`config.mk`:
```
export PLATFORM = asap7
export DESIGN_NAME = fpu_ss_mem_meta_buffer
export DESIGN_NICKNAME = d
export VERILOG_FILES = /design/src/rtl/fpu_ss_mem_meta_buffer.sv
export SDC_FILE = /design/constraint.sdc
export NUM_CORES = 1
export LEC_CHECK = 0
export ABC_CLOCK_PERIOD_IN_PS = 280
export BUFFER_PORTS_ARGS = -buffer_cell BUFx2_ASAP7_75t_R
export CORE_UTILIZATION = 48
export CORNER = BC
export CTS_BUF_LIST = BUFx4_ASAP7_75t_R BUFx8_ASAP7_75t_R
export DETAILED_ROUTE_END_ITERATION = 10
export PLACE_DENSITY = 0.69
export RECOVER_POWER = 100
export SETUP_SLACK_MARGIN = 40.0
export SKIP_LAST_GASP = 1
export SYNTH_ARGS = -nofsm -noshare
export SYNTH_HDL_FRONTEND = slang
export SYNTH_SLANG_ARGS = --single-unit
```
`constraint.sdc`:
```
# times in ps, capacitances in fF
create_clock -name clk_i -period 280 [get_ports clk_i]
set_input_delay 28 -clock clk_i [delete_from_list [all_inputs] [get_ports clk_i]]
set_output_delay 28 -clock clk_i [all_outputs]
set_load 5 [all_outputs]
```
`src/rtl/fpu_ss_mem_meta_buffer.sv`:
```
// Metadata FIFO for in-flight FP load/store memory requests.
// One entry {rd, we, id} is pushed per accepted memory request and the head
// entry is popped when the in-order memory result returns. The head is read
// combinationally for writeback and load-result forwarding. No fall-through:
// a pushed entry becomes visible one cycle later.
module fpu_ss_mem_meta_buffer #(
    parameter  int unsigned DEPTH = 4,
    localparam int unsigned CNT_W = $clog2(DEPTH + 1)
) (
    input  logic             clk_i,
    input  logic             rst_ni,
    input  logic             flush_i,
    input  logic             push_valid_i,
    output logic             push_ready_o,
    input  logic [4:0]       push_rd_i,
    input  logic             push_we_i,
    input  logic [3:0]       push_id_i,
    input  logic             pop_ready_i,
    output logic             pop_valid_o,
    output logic [4:0]       pop_rd_o,
    output logic             pop_we_o,
    output logic [3:0]       pop_id_o,
    output logic [CNT_W-1:0] usage_o,
    output logic             empty_o,
    output logic             full_o,
    output logic             underflow_o
);

    // A single-entry buffer still needs a one-bit pointer to index storage.
    localparam int unsigned PTR_W = (DEPTH > 1) ? $clog2(DEPTH) : 1;

    typedef struct packed {
        logic [4:0] rd;
        logic       we;
        logic [3:0] id;
    } meta_t;

    meta_t            mem_q [DEPTH];
    meta_t            head;
    logic [PTR_W-1:0] wr_ptr_q, wr_ptr_d;
    logic [PTR_W-1:0] rd_ptr_q, rd_ptr_d;
    logic [CNT_W-1:0] usage_q, usage_d;
    logic             underflow_q, underflow_d;
    logic             empty, full;
    logic             push_fire, pop_fire;

    // Pointers wrap at DEPTH-1 explicitly so non-power-of-two depths work.
    function automatic logic [PTR_W-1:0] ptr_inc(input logic [PTR_W-1:0] p);
        if (p == PTR_W'(DEPTH - 1)) begin
            return '0;
        end
        return p + PTR_W'(1);
    endfunction

    // Status is derived from the registered count only, so push_ready_o has
    // no combinational path from pop_ready_i.
    assign empty     = (usage_q == '0);
    assign full      = (usage_q == CNT_W'(DEPTH));
    assign push_fire = push_valid_i & ~full;
    assign pop_fire  = pop_ready_i & ~empty;

    // Next-state logic for pointers, occupancy and the sticky underflow flag.
    always_comb begin
        // NOTE: every signal gets a default first so no path leaves it
        // unassigned, which would otherwise infer a latch.
        wr_ptr_d    = wr_ptr_q;
        rd_ptr_d    = rd_ptr_q;
        usage_d     = usage_q;
        underflow_d = underflow_q;
        if (flush_i) begin
            wr_ptr_d    = '0;
            rd_ptr_d    = '0;
            usage_d     = '0;
            underflow_d = 1'b0;
        end else begin
            if (push_fire) wr_ptr_d = ptr_inc(wr_ptr_q);
            if (pop_fire)  rd_ptr_d = ptr_inc(rd_ptr_q);
            usage_d = usage_q + CNT_W'(push_fire) - CNT_W'(pop_fire);
            if (pop_ready_i && empty) underflow_d = 1'b1;
        end
    end

    // Control state registers.
    always_ff @(posedge clk_i or negedge rst_ni) begin
        // NOTE: sequential state uses non-blocking assignments so every
        // register samples the pre-edge values regardless of statement order.
        if (!rst_ni) begin
            wr_ptr_q    <= '0;
            rd_ptr_q    <= '0;
            usage_q     <= '0;
            underflow_q <= 1'b0;
        end else begin
            wr_ptr_q    <= wr_ptr_d;
            rd_ptr_q    <= rd_ptr_d;
            usage_q     <= usage_d;
            underflow_q <= underflow_d;
        end
    end

    // Entry storage; a flush drops a same-cycle push so nothing is written.
    // NOTE: storage has no reset; the count and output masking guarantee that
    // stale contents are never observed.
    always_ff @(posedge clk_i) begin
        if (push_fire && !flush_i) begin
            mem_q[wr_ptr_q] <= meta_t'{rd: push_rd_i, we: push_we_i, id: push_id_i};
        end
    end

    assign head = mem_q[rd_ptr_q];

    assign push_ready_o = ~full;
    assign pop_valid_o  = ~empty;
    assign pop_rd_o     = pop_valid_o ? head.rd : '0;
    assign pop_we_o     = pop_valid_o ? head.we : 1'b0;
    assign pop_id_o     = pop_valid_o ? head.id : '0;
    assign usage_o      = usage_q;
    assign empty_o      = empty;
    assign full_o       = full;
    assign underflow_o  = underflow_q;

endmodule

```
---- Yosys cells after proc, flatten, opt, wreduce, memory -nomap -nowiden ----
Memories as Yosys holds them, arrays and structs flattened.
Cells that the tools add are included.
word-level totals
  register bits ........................... 8
  latch bits .............................. 0
  RAM bits ................................ 40
  ROM bits ................................ 0
  input port bits ......................... 15
  output and inout bits ................... 18
  logic and storage cells ................. 45
  memories ................................ 1
memory list
  memory  words  width  read ports  clocked after memory_dff  write ports  line  source
  mem_q   4      10     1           0                         1            38    meta_t mem_q [DEPTH];
operators by class
  add/sub/neg operators ................... 4
  $mul .................................... 0
  divide/modulo/power cells ............... 0
  magnitude comparators ................... 0
  equal/unequal tests ..................... 3
  shift operators ......................... 0
  mux-type cells .......................... 22
  bitwise logic cells ..................... 4
  reductions and logical operators ........ 7
operators with widths
  kind                                         number
  two-way mux 2 bit                            8
  two-way mux 1 bit                            11
  nonzero test 2 bit                           3
  two-way mux 5 bit                            1
  adder 2 x 1 -> 2 bit, second input constant  2
  == test 2 bit, second input constant         2
  two-way mux 4 bit                            1
  adder 3 x 1 -> 3 bit                         1
  == test 3 bit, second input constant         1
  logical NOT 3 bit                            1
  two-way mux 3 bit                            1
  subtractor 3 x 1 -> 3 bit                    1
  bitwise AND 1 bit                            2
  logical AND 1 bit                            2
  inverter 1 bit                               2
  logical NOT 1 bit                            1

---- Logic depth before layout (Yosys ltp) ----
Gate-level depths: netlist (run 1).
  depth after elaboration ................. 8
  depth in mapped cells ................... 8
  mapped depth without buffers ............ 7

---- Least setup slack after synthesis (run 1) ----
OpenSTA, ideal clock, no wires.
  path kind ............................... register -> register
  start point ............................. register usage_q[1] (netlist: usage_o[1])
  end point ............................... register usage_q[2] (netlist: usage_o[2])
  setup time .............................. 14.6 ps
  data arrival time ....................... 210.2 ps
  data required time ...................... 265.4 ps
  path slack .............................. 55.2 ps
  stages on the path, launching flop included .. 9
  path buffers ............................ 1
  clock period less this slack ............ 224.8 ps
  path through ............................ DFFASRHQNx1 > AND3x1 > BUFx6f > AO21x1 > OR2x2 > FAx1 > XNOR2x2 > XNOR2x2 > AND2x2
between the ends
  elaborated cells on any way between the ends .. 9
  classes of those cells .................. add/sub (2); eq/ne (1); mux (1); bitwise (4); reduce/logical (1)
RTL lines
  element                    line  source
  from (decl)                42    logic [CNT_W-1:0] usage_q, usage_d;
  from (signal assigned)     95    usage_q <= usage_d;
  logical NOT 3 bit          57    assign empty = (usage_q == '0);
  net empty_o                24    output logic empty_o,
  inverter 1 bit             60    assign pop_fire = pop_ready_i & ~empty;
  bitwise AND 1 bit          60
  subtractor 3 x 1 -> 3 bit  78    usage_d = usage_q + CNT_W'(push_fire) - CNT_W'(pop_fire);
  two-way mux 3 bit          70    if (flush_i) begin
  net usage_d[2]             42
The timed path passes the listed nets, and every way through them passes these cells.
A chain may end at the register's enable or synchronous reset.

---- Final worst setup path (run 1) ----
  start point ............................. register usage_q[0] (netlist: usage_o[0])
  end point ............................... output port pop_rd_o[3]
between the ends
  word-level cells in the longest chain between the ends .. 2
RTL lines
  element            line  source
  logical NOT 3 bit  57
  two-way mux 5 bit  113   assign pop_rd_o = pop_valid_o ? head.rd : '0;
  to (decl)          20    output logic [4:0] pop_rd_o,
No other way between the ends.

==> results of run 1 <==
worst reg2reg max path, stage by stage (launching register included):
cell                     delay [ps]
DFFASRHQNx1_ASAP7_75t_R          56
AND3x1_ASAP7_75t_R               28
AO21x1_ASAP7_75t_R               20
OR2x2_ASAP7_75t_R                19
FAx1_ASAP7_75t_R                 19
XNOR2x2_ASAP7_75t_R              29
XNOR2x2_ASAP7_75t_R              20
AND2x2_ASAP7_75t_R               14
cells by family after synthesis:
kind of cell	share of synthesized area, %
compound gates	26.6
xor+xnor	2.29
fa+ha+maj	0.571
buf+inv	10.4
flops	41.1
other cells	0.122
simple gates	18.8
synth_stat cells (3+ instances only):
master	count
AO21x1_ASAP7_75t_R	18
AND2x2_ASAP7_75t_R	8
BUFx3_ASAP7_75t_R	5
XNOR2x2_ASAP7_75t_R	3
NOR2x1_ASAP7_75t_R	3
OA211x2_ASAP7_75t_R	22
INVx1_ASAP7_75t_R	39
AOI21x1_ASAP7_75t_R	10
OA21x2_ASAP7_75t_R	31
BUFx2_ASAP7_75t_R	8
BUFx6f_ASAP7_75t_R	6
AND3x1_ASAP7_75t_R	14
AO21x2_ASAP7_75t_R	5
OR3x1_ASAP7_75t_R	14
DFFHQNx1_ASAP7_75t_R	40
NAND2x1_ASAP7_75t_R	34
DFFASRHQNx1_ASAP7_75t_R	8
timing repair:
item,CTS,global route
hold buffers,9,3
setup endpoints to repair,11,10
resized for setup,2,3
cloned,0,0
endpoints found under the hold margin,17,4
setup buffers,2,2
state kept, by name, indices dropped and copies added (netlist names):
register	cells
usage_o	3
mem_q	40
wr_ptr_q	2
rd_ptr_q	2
underflow_o	1
worst paths after layout:
path	slack, ps	startpoint	to
setup / recovery	38	usage_o[0]$_DFF_PN0_	pop_rd_o[3]
hold / removal	1	push_id_i[3]	mem_q[0][3]$_DFFE_PP_
setup reg to reg	65	usage_o[0]$_DFF_PN0_	usage_o[2]$_DFF_PN0_
hold reg to reg	45	mem_q[1][2]$_DFFE_PP_	mem_q[1][2]$_DFFE_PP_
max in group asynchronous	266	rst_ni	rd_ptr_q[1]$_DFFE_PN0P_
min in group asynchronous	2	rst_ni	usage_o[0]$_DFF_PN0_
where the power goes:
part           total [mW]  switching, mW  internal (mW)
clock network       0.142         0.0868         0.0550
logic               0.696          0.345          0.351
registers           0.535         0.0764          0.458
total                1.37          0.509          0.864
per-layer routing:
| layer | share of wire (%) | up-vias | track usage [%] |
|---|---|---|---|
| M7 | 0 | - | 0 |
| M6 | 0 | 0 | 0 |
| M5 | 2.7 | 0 | 2.45 |
| M4 | 11 | 26 | 2.76 |
| M3 | 46 | 134 | 14.3 |
| M2 | 40 | 1328 | 16.9 |
| M1 | - | 1000 | - |
area by class of cell:
cell class / count / area [µm²] / share of cell area, %
multi-input combinational: 171 / 17.2 / 42.7
sequential: 48 / 14.7 / 36.4
timing repair buffer: 50 / 3.73 / 9.24
inverter: 41 / 1.82 / 4.51
tap: 62 / 1.81 / 4.47
clock buffer: 6 / 0.612 / 1.52
tie: 8 / 0.350 / 0.866
clock inverter: 2 / 0.146 / 0.361
per-stage QoR:
step / util, % / total power, mW / worst slack, ps
5_1_grt: 56.2 / 1.42 / 29.4
2_1_floorplan: - / 1.15 / 55.2
3_3_place_gp: 53.5 / 1.23 / 57.8
4_1_cts: 55.8 / 1.37 / 41.2
6_report: 56.2 / 1.37 / 38.2
3_5_place_dp: 53.5 / 1.23 / 54.1
==> metrics.yaml, run 1 <==
detailed_routing:
  drt_pre_antenna_iters: 2
  route.layer.m2.wl_um: 266
  routed_antenna_nets: 0
  drt_iter0_drc: 48
  m4RoutedLength_um: 70
  detail_route.wl_per_cell_um: 1.70
  drc: 0
  total_length_of_routed_wires_um: 661
  route.m3.wl_um: 305
  route.vias.total: 2488
  route.detailed.vias_per_inst: 6.41
yosys:
  yosys-top-cells-area: "DFFHQNx1_ASAP7_75t_R 33%, OA21x2_ASAP7_75t_R 8.9%, DFFASRHQNx1_ASAP7_75t_R 8.5%"
  async_flop_share_pct: 16.7
  synth.yosys.seq_area_share_pct: 41.1
  ys_dominant_reg_cell: "DFFHQNx1_ASAP7_75t_R"
  yosys_warnings: 1
  synth.distinct_cells: 29
  synthesis.area_um2: 35.7
  synth_top_cell_by_area: "DFFHQNx1_ASAP7_75t_R"
  postSynthRegisterBits: 48
  postSynthCellCount: 280
  syn-mean-instance-area_um2: 0.128
  synth_top_cell_area_share_pct: 32.7
timing:
  slew_hr_pct: 76.1
  worstMarginPinSlew_ps: 76.4
  grt_setup_unrepaired: "false"
  setup_viol: 0
  finClkSkew_ps: 3.06
  final.hold.worst_slack_ps: 1.10
  final.min_clock_period_ps: 242
  fmax_mhz: 4140
  setup_total_neg_slack_ps: 0
  finalCritPeriodShare_pct: 86.4
  report.final.hold_viol_count: 0
  final-max-slew-violation-count: 0
clocking:
  clk_root_buffer_cell: "BUFx4_ASAP7_75t_R"
  tritoncts: "done"
  cts_buffers: 5
  clock_sinks: 48
  cts_htree_levels: 2
  clk_pin_slew_ps: 21
  bufs_on_longest_clock_path: 2
  clk-insertion-delay-late_ps: 43
min_path:
  hold_depth: 2
  worst_hold_path_type: "input port to register"
worst_setup_path:
  r2r.worst_path.cells: 7
  crit_path_end_kind: "output pin"
  crit_slowest_cell: "DFFASRHQNx1_ASAP7_75t_R"
  worstSetupPathDepth: 4
  cpLargestDelayFamily: "flip-flops"
  crit_path_max_fanout: 11
  cp_data_arrival_time_ps: 214
  path_buf_inv: 2
  required_ps: 252
  worstSetupStartpointType: "register"
  path_class: "register to output pin"
  path_cells: "AND3x1 > INVx1 > OA21x2 > BUFx2"
  cpPeakStageDelay_ps: 56
final_layout:
  nNetsFinal: 341
  layout_commonest_cell: "BUFx2_ASAP7_75t_R"
  final_layout_size_suffix_gt1_share_pct: 41.1
  total_inserted_antenna_cells: 0
  layout.cell_area.non_filler_um2: 40.4
  fin_cells: 388
  area_delta_synth_final_pct: 13.1
  final_cell_mix: "46 x BUFx2_ASAP7_75t_R, 40 x DFFHQNx1_ASAP7_75t_R, 39 x INVx1_ASAP7_75t_R"
  n_fill_cell: 419
run_status:
  status: "completed"
pwr:
  power_per_cell_area_nw_per_um2: 34000
  p_leak_nw: 22.9
  ir_worst_vdd_uv: 5710
run:
  cap_viol_max_count: 0
floorplanning:
  start_util_pct: 49.7
  floorplan_die_area_um2: 113
  core_area_um2: 71.9
  num_rows: 31
  die_width_um: 10.6
  design.portCount: 33
  fp.dieH_um: 10.6
grt:
  grt_first_pass_wirelength_mm: 1.05
  largest_net_degree_at_the_start_of_global_routing: 43
  first_global_vias: 2212
  track_usage_pct: 7.45
  globalRouteOverflowTotal: 0
place:
  place_area_um2: 38.4
  hpwl_um: 450
  finalWeightedCongestion: 0.532
  placedCellCount: 364
  placement.io_buffers: 32
No activity file was read; power rests on OpenSTA's default activity.
==> run 2: changes to the inputs <==
--- a/config.mk
+++ b/config.mk
@@ -11,7 +11,7 @@
 export CORNER = BC
 export CTS_BUF_LIST = BUFx4_ASAP7_75t_R BUFx8_ASAP7_75t_R
 export DETAILED_ROUTE_END_ITERATION = 10
-export PLACE_DENSITY = 0.69
+export PLACE_DENSITY_LB_ADDON = 0.1
 export RECOVER_POWER = 100
 export SETUP_SLACK_MARGIN = 40.0
 export SKIP_LAST_GASP = 1
==> run 2 against run 1 <==
Effect of this change:
- die area unchanged
- flip-flop and latch count unchanged
- utilization decreased by 0.28 points
- global-route usage increased by 0.30 points
- non-clock buffer count decreased by 3
==> metrics.yaml, run 2 (synthesis gave the netlist of run 1 again) <==
run_status:
  status: "completed"
final_layout:
  total_inserted_antenna_cells: 0  # unchanged
  final_layout_size_suffix_gt1_share_pct: 40.6  # -0.55 points
  final_cell_mix: "42 x BUFx2_ASAP7_75t_R, 40 x DFFHQNx1_ASAP7_75t_R, 39 x INVx1_ASAP7_75t_R"
  nNetsFinal: 338  # -0.88%
  n_fill_cell: 433  # +3.3%
  multi_input_comb_area_um2: 17.2  # unchanged
  layout_commonest_cell: "BUFx2_ASAP7_75t_R"
  area_delta_synth_final_pct: 12.6
  layout.cell_area.non_filler_um2: 40.2  # -0.51%
  max_flop_register: "mem_q"
  largest_register_ff_count: 40  # unchanged
  sequential_cell_area_um2: 14.7  # unchanged
detailed_routing:
  route.detailed.vias_per_inst: 6.51  # +1.5%
  detail_route.wl_per_cell_um: 1.79  # +5.0%
  drt_iter0_drc: 76  # +58%
  routed_antenna_nets: 0  # unchanged
  drc: 0  # unchanged
  total_length_of_routed_wires_um: 689  # +4.2%
  route.vias.total: 2507  # +0.76%
  drt_pre_antenna_iters: 2  # unchanged
worst_setup_path:
  crit_path_max_fanout: 11  # unchanged
  crit_path_end_kind: "output pin"
  critical_path.reg2reg.startpoint: "usage_o[0]$_DFF_PN0_"
  path_cells: "AND3x1 > INVx1 > OA21x2 > BUFx2"
  required_ps: 252  # about the same
  crit_slowest_cell: "DFFASRHQNx1_ASAP7_75t_R"
  cp_data_arrival_time_ps: 215  # about the same
  worst_setup_path_startpoint: "usage_o[0]$_DFF_PN0_"
  worstSetupStartpointType: "register"
  path_class: "register to output pin"
  cpPeakStageDelay_ps: 56  # about the same
floorplanning:
  core_area_um2: 71.9  # unchanged
  floorplan_die_area_um2: 113  # unchanged
  design.portCount: 33  # unchanged
  fp.dieH_um: 10.6  # unchanged
  die_width_um: 10.6  # unchanged
  num_rows: 31  # unchanged
  start_util_pct: 49.7  # unchanged
timing:
  grt_setup_unrepaired: "false"
  worst_slack_ps: 37.0  # -1.22 ps
  report.final.hold_viol_count: 0  # unchanged
  fmax_mhz: 4110  # -0.50%
  finClkSkew_ps: 2.83  # -0.231 ps
  finalCritPeriodShare_pct: 86.8  # +0.44 points
  final.hold.worst_slack_ps: 0.735  # -0.365 ps
  setup_total_neg_slack_ps: 0  # unchanged
  final.min_clock_period_ps: 243  # +1.22 ps
  setup_viol: 0  # unchanged
  slew_hr_pct: 76.3  # +0.17 points
  worstMarginPinSlew_ps: 75.9  # -0.557 ps
  final-max-slew-violation-count: 0  # unchanged
place:
  finalWeightedCongestion: 0.537  # +0.81%
  placement.io_buffers: 32  # unchanged
  place_area_um2: 38.6  # +0.45%
  dp_slack_ps: 55.3  # +1.15 ps
  hpwl_um: 462  # +2.7%
clocking:
  cts_buffers: 5  # unchanged
  cts_htree_levels: 2  # unchanged
  clock_sinks: 48  # unchanged
  clk-insertion-delay-late_ps: 43  # about the same
  clk_pin_slew_ps: 21  # about the same
  bufs_on_longest_clock_path: 2  # unchanged
  tritoncts: "done"
  clk_root_buffer_cell: "BUFx4_ASAP7_75t_R"
grt:
  track_usage_pct: 7.75  # +0.30 points
  grt_first_pass_wirelength_mm: 1.10  # +5.2%
  first_global_vias: 2289  # +3.5%
  largest_net_degree_at_the_start_of_global_routing: 23  # -47%
  globalRouteOverflowTotal: 0  # unchanged
min_path:
  hold_path_start: "push_rd_i[0]"
  worst_hold_path_type: "input port to register"
pwr:
  ir_worst_vdd_uv: 5490  # -3.9%
  p_leak_nw: 22.8  # -0.38%
  power_per_cell_area_nw_per_um2: 34300  # +0.92%
  total_power_mw: 1.38  # +0.41%
run:
  cap_viol_max_count: 0  # unchanged
[run 2: cell types whose count changed in the layout (fill, tap and decap cells not counted)]
cell | previous run | this run
BUFx2_ASAP7_75t_R | 46 | 42
BUFx3_ASAP7_75t_R | 3 | 5
BUFx5_ASAP7_75t_R | 1 | 0
INVx4_ASAP7_75t_R | 1 | 0
INVx3_ASAP7_75t_R | 0 | 1
INVx2_ASAP7_75t_R | 3 | 2
BUFx4_ASAP7_75t_R | 6 | 7
[run 2: layer usage]
metal / part of all wire, % / wire [µm] / global-route usage [%] / vias up
M1: - / - / - / 993
M2: 42 / 291 / 18.7 / 1362
M3: 46 / 319 / 14.5 / 126
M4: 9.0 / 62 / 2.98 / 26
M5: 2.3 / 16 / 1.70 / 0
M6: 0 / 0 / 0 / 0
M7: 0 / 0 / 0 / -
[run 2: what timing repair did]
action                                 in CTS  in global routing
gates cloned                                0                  0
hold buffers                                6                  1
resized for setup                           2                  0
pin swaps                                   0                  0
endpoints found under the hold margin      13                  1
setup endpoints to repair                  11                 10
setup buffers                               0                  4
[run 2: path summary, 6_finish.rpt]
path,to,slack (ps),cells after the start
hold reg to reg,mem_q[1][4]$_DFFE_PP_,45,2
setup / recovery,pop_rd_o[4],37,4
setup reg to reg,usage_o[2]$_DFF_PN0_,65,7
hold / removal,mem_q[0][5]$_DFFE_PP_,0.7,2
max in group asynchronous,wr_ptr_q[0]$_DFFE_PN0P_,265,3
min in group asynchronous,rd_ptr_q[0]$_DFFE_PN0P_,2,3
[run 2: worst max-delay path, delay by kind of cell, from the launching register on]
family	cells	cell delay, ps
buf+inv	2	53
compound gates	1	24
simple gates	1	34
flops	1	56
[run 2: report_power, final]
part	switching [mW]	leakage (nW)	internal [mW]
Combinational	0.343	15.3	0.351
Sequential	0.0793	6.89	0.458
Clock	0.0843	0.582	0.0619
[run 2: metrics by stage]
step           util [%]  cells
2_1_floorplan         -    287
3_3_place_gp       53.7    366
3_5_place_dp       53.7    366
4_1_cts            55.5    380
5_1_grt            56.0    385
6_report           56.0    385
[run 2: final cells by class]
type                       instances  share of cell area, %
clock inverter                     1                  0.181
timing repair buffer              47                   8.70
multi-input combinational        171                   42.9
inverter                          41                   4.53
clock buffer                       7                   1.78
tie                                8                  0.870
sequential                        48                   36.5
tap                               62                   4.50
==> run 3: changes to the inputs <==
--- a/config.mk
+++ b/config.mk
@@ -5,14 +5,13 @@
 export SDC_FILE = /design/constraint.sdc
 export NUM_CORES = 1
 export LEC_CHECK = 0
-export ABC_CLOCK_PERIOD_IN_PS = 280
+export ABC_CLOCK_PERIOD_IN_PS = 200
 export BUFFER_PORTS_ARGS = -buffer_cell BUFx2_ASAP7_75t_R
 export CORE_UTILIZATION = 48
 export CORNER = BC
 export CTS_BUF_LIST = BUFx4_ASAP7_75t_R BUFx8_ASAP7_75t_R
 export DETAILED_ROUTE_END_ITERATION = 10
 export PLACE_DENSITY_LB_ADDON = 0.1
-export RECOVER_POWER = 100
 export SETUP_SLACK_MARGIN = 40.0
 export SKIP_LAST_GASP = 1
 export SYNTH_ARGS = -nofsm -noshare
==> constraint.sdc (replaced) <==
# times in ps, capacitances in fF
create_clock -name clk_i -period 200 [get_ports clk_i]
set_input_delay 20 -clock clk_i [delete_from_list [all_inputs] [get_ports clk_i]]
set_output_delay 20 -clock clk_i [all_outputs]
set_load 5 [all_outputs]
==> run 3 against run 2 <==
Effect of this change:
- die area unchanged
- largest cell class unchanged
- register-to-register slack worse by 57 ps
- cell count is 9.1% higher
- the run now ends with negative setup slack unresolved
- total power increased by 66%
- highest routed layer unchanged
- combinational power rose by 96%
==> metrics.yaml, run 3 (synthesis gave the netlist of run 1 again) <==
run_status:
  status: "finished with violations"
  violated_checks: "negative setup slack"
detailed_routing:
  route.detailed.vias_per_inst: 6.60  # +1.3%
  drt_pre_antenna_iters: 4  # +2
  route.vias.total: 2770  # +10%
  routed_antenna_nets: 0  # unchanged
  detail_route.wl_per_cell_um: 1.95  # +9.1%
  total_length_of_routed_wires_um: 820  # +19%
  drt_iter0_drc: 80  # +5.3%
  drc: 0  # unchanged
timing:
  finalCritPeriodShare_pct: 106
  setup_total_neg_slack_ps: -108  # -108 ps
  finClkSkew_ps: 2.99  # +0.160 ps
  setup_viol: 10  # +10
  final.hold.worst_slack_ps: 0.408  # -0.328 ps
  worstMarginPinSlew_ps: 60.8  # -15.1 ps
  final-max-slew-violation-count: 0  # unchanged
  grt_setup_unrepaired: "true"
  worst_slack_ps: -12.5  # -49.5 ps
  report.final.hold_viol_count: 0  # unchanged
  final.min_clock_period_ps: 213
  fmax_mhz: 4710
  slew_hr_pct: 81.0  # +4.7 points
grt:
  first_global_vias: 2423  # +5.9%
  track_usage_pct: 8.56  # +0.81 points
  grt_first_pass_wirelength_mm: 1.19  # +8.2%
  largest_net_degree_at_the_start_of_global_routing: 43  # +87%
  globalRouteOverflowTotal: 0  # unchanged
worst_setup_path:
  required_ps: 180  # -72 ps
  crit_path_max_fanout: 6  # -5
  critical_path.reg2reg.startpoint: "usage_o[1]$_DFF_PN0_"
  setup.reg_to_reg.worst_slack_ps: 8  # -57 ps
  worstSetupStartpointType: "register"
  path_class: "register to output pin"
  worst_setup_path_startpoint: "rd_ptr_q[0]$_DFFE_PN0P_"
  r2r.worst_path.cells: 8  # +1
  worstReg2RegEnd: "usage_o[2]$_DFF_PN0_"
  worstSetupEndpoint: "pop_rd_o[2]"
  crit_path_end_kind: "output pin"
  cp_data_arrival_time_ps: 193  # -23 ps
floorplanning:
  fp.dieH_um: 10.6  # unchanged
  start_util_pct: 49.7  # unchanged
  die_width_um: 10.6  # unchanged
  core_area_um2: 71.9  # unchanged
  design.portCount: 33  # unchanged
  floorplan_die_area_um2: 113  # unchanged
  num_rows: 31  # unchanged
place:
  finalWeightedCongestion: 0.524  # -2.4%
  place_area_um2: 39.5  # +2.2%
  hpwl_um: 456  # -1.4%
  dp_slack_ps: 8.34  # -46.9 ps
  placement.io_buffers: 32  # unchanged
run:
  cap_viol_max_count: 0  # unchanged
final_layout:
  layout_commonest_cell: "DFFHQNx1_ASAP7_75t_R"
  layout.cell_area.non_filler_um2: 47.0  # +17%
  max_flop_register: "mem_q"
  nNetsFinal: 374  # +11%
  largest_register_ff_count: 40  # unchanged
  total_inserted_antenna_cells: 0  # unchanged
  final_layout_size_suffix_gt1_share_pct: 48.9  # +8.3 points
  final_cell_mix: "40 x DFFHQNx1_ASAP7_75t_R, 34 x INVx1_ASAP7_75t_R, 32 x NAND2x1_ASAP7_75t_R, 32 x BUFx6f_ASAP7_75t_R, 31 x OA21x2_ASAP7_75t_R"
  area_delta_synth_final_pct: 31.6
pwr:
  p_leak_nw: 30.6  # +34%
  power_per_cell_area_nw_per_um2: 48800  # +42%
  ir_worst_vdd_uv: 9480  # +73%
min_path:
  worst_hold_path_type: "input port to register"
clocking:
  cts_htree_levels: 2  # unchanged
  clk_pin_slew_ps: 21  # about the same
  clk_root_buffer_cell: "BUFx4_ASAP7_75t_R"
  cts_buffers: 5  # unchanged
  clk-insertion-delay-late_ps: 43  # about the same
  bufs_on_longest_clock_path: 2  # unchanged
  tritoncts: "done"
  clock_sinks: 48  # unchanged
run 3: layout make-up:
cell class / count / area (µm²)
fillers: 400 / 24.9
multi-input cells: 175 / 18.5
flip-flops and latches: 48 / 14.7
repair buffers: 79 / 8.91
inverters: 41 / 2.03
well taps: 62 / 1.81
clock buffers: 6 / 0.612
tie cells: 8 / 0.350
clock inverters: 1 / 0.0729
run 3: critical path, cell delays in order, from the launching register on:
cell and delay [ps]:
DFFASRHQNx1_ASAP7_75t_R 48, BUFx3_ASAP7_75t_R 18, BUFx12f_ASAP7_75t_R 13, NAND2x1_ASAP7_75t_R 6, OA211x2_ASAP7_75t_R 27, OA21x2_ASAP7_75t_R 19
BUFx6f_ASAP7_75t_R 15
run 3: worst min-delay path by stage:
stage	cells after the start	slack (ps)	startpoint	to
CTS	3	0.7	flush_i	usage_o[0]$_DFF_PN0_
floorplan	0	3	rst_ni	rd_ptr_q[0]$_DFFE_PN0P_
global route	3	0.9	flush_i	usage_o[0]$_DFF_PN0_
finish	3	0.4	flush_i	usage_o[0]$_DFF_PN0_
global placement	1	25	rst_ni	rd_ptr_q[0]$_DFFE_PN0P_
detailed placement	1	25	rst_ni	underflow_o$_DFFE_PN0P_
run 3: power by group:
group | internal (mW) | switching, mW | leakage, nW
Clock | 0.0749 | 0.115 | 0.506
Sequential | 0.642 | 0.106 | 6.89
Combinational | 0.768 | 0.587 | 23.2
run 3: layer usage:
metal  GRT usage, %  up-vias  routed length, µm
M1                -     1074                  -
M2             20.9     1476                309
M3             16.1      195                393
M4             2.36       25                 99
M5             2.38        0                 18
M6                0        0                  0
M7                0        -                  0
run 3: what timing repair did:
item / 4_1_cts / 5_1_grt
setup buffers: 7 / 9
cloned: 3 / 6
hold buffers: 14 / 0
gates resized for setup: 49 / 62
pin swaps: 7 / 11
endpoints found under the hold margin: 30 / 0
setup endpoints to repair: 46 / 62
run 3: stage by stage:
step,power (mW),util (%),cells
3_5_place_dp,1.76,54.9,374
2_1_floorplan,1.62,-,287
3_3_place_gp,1.76,54.9,374
5_1_grt,2.36,65.4,420
6_report,2.29,65.4,420
4_1_cts,2.08,60.7,405
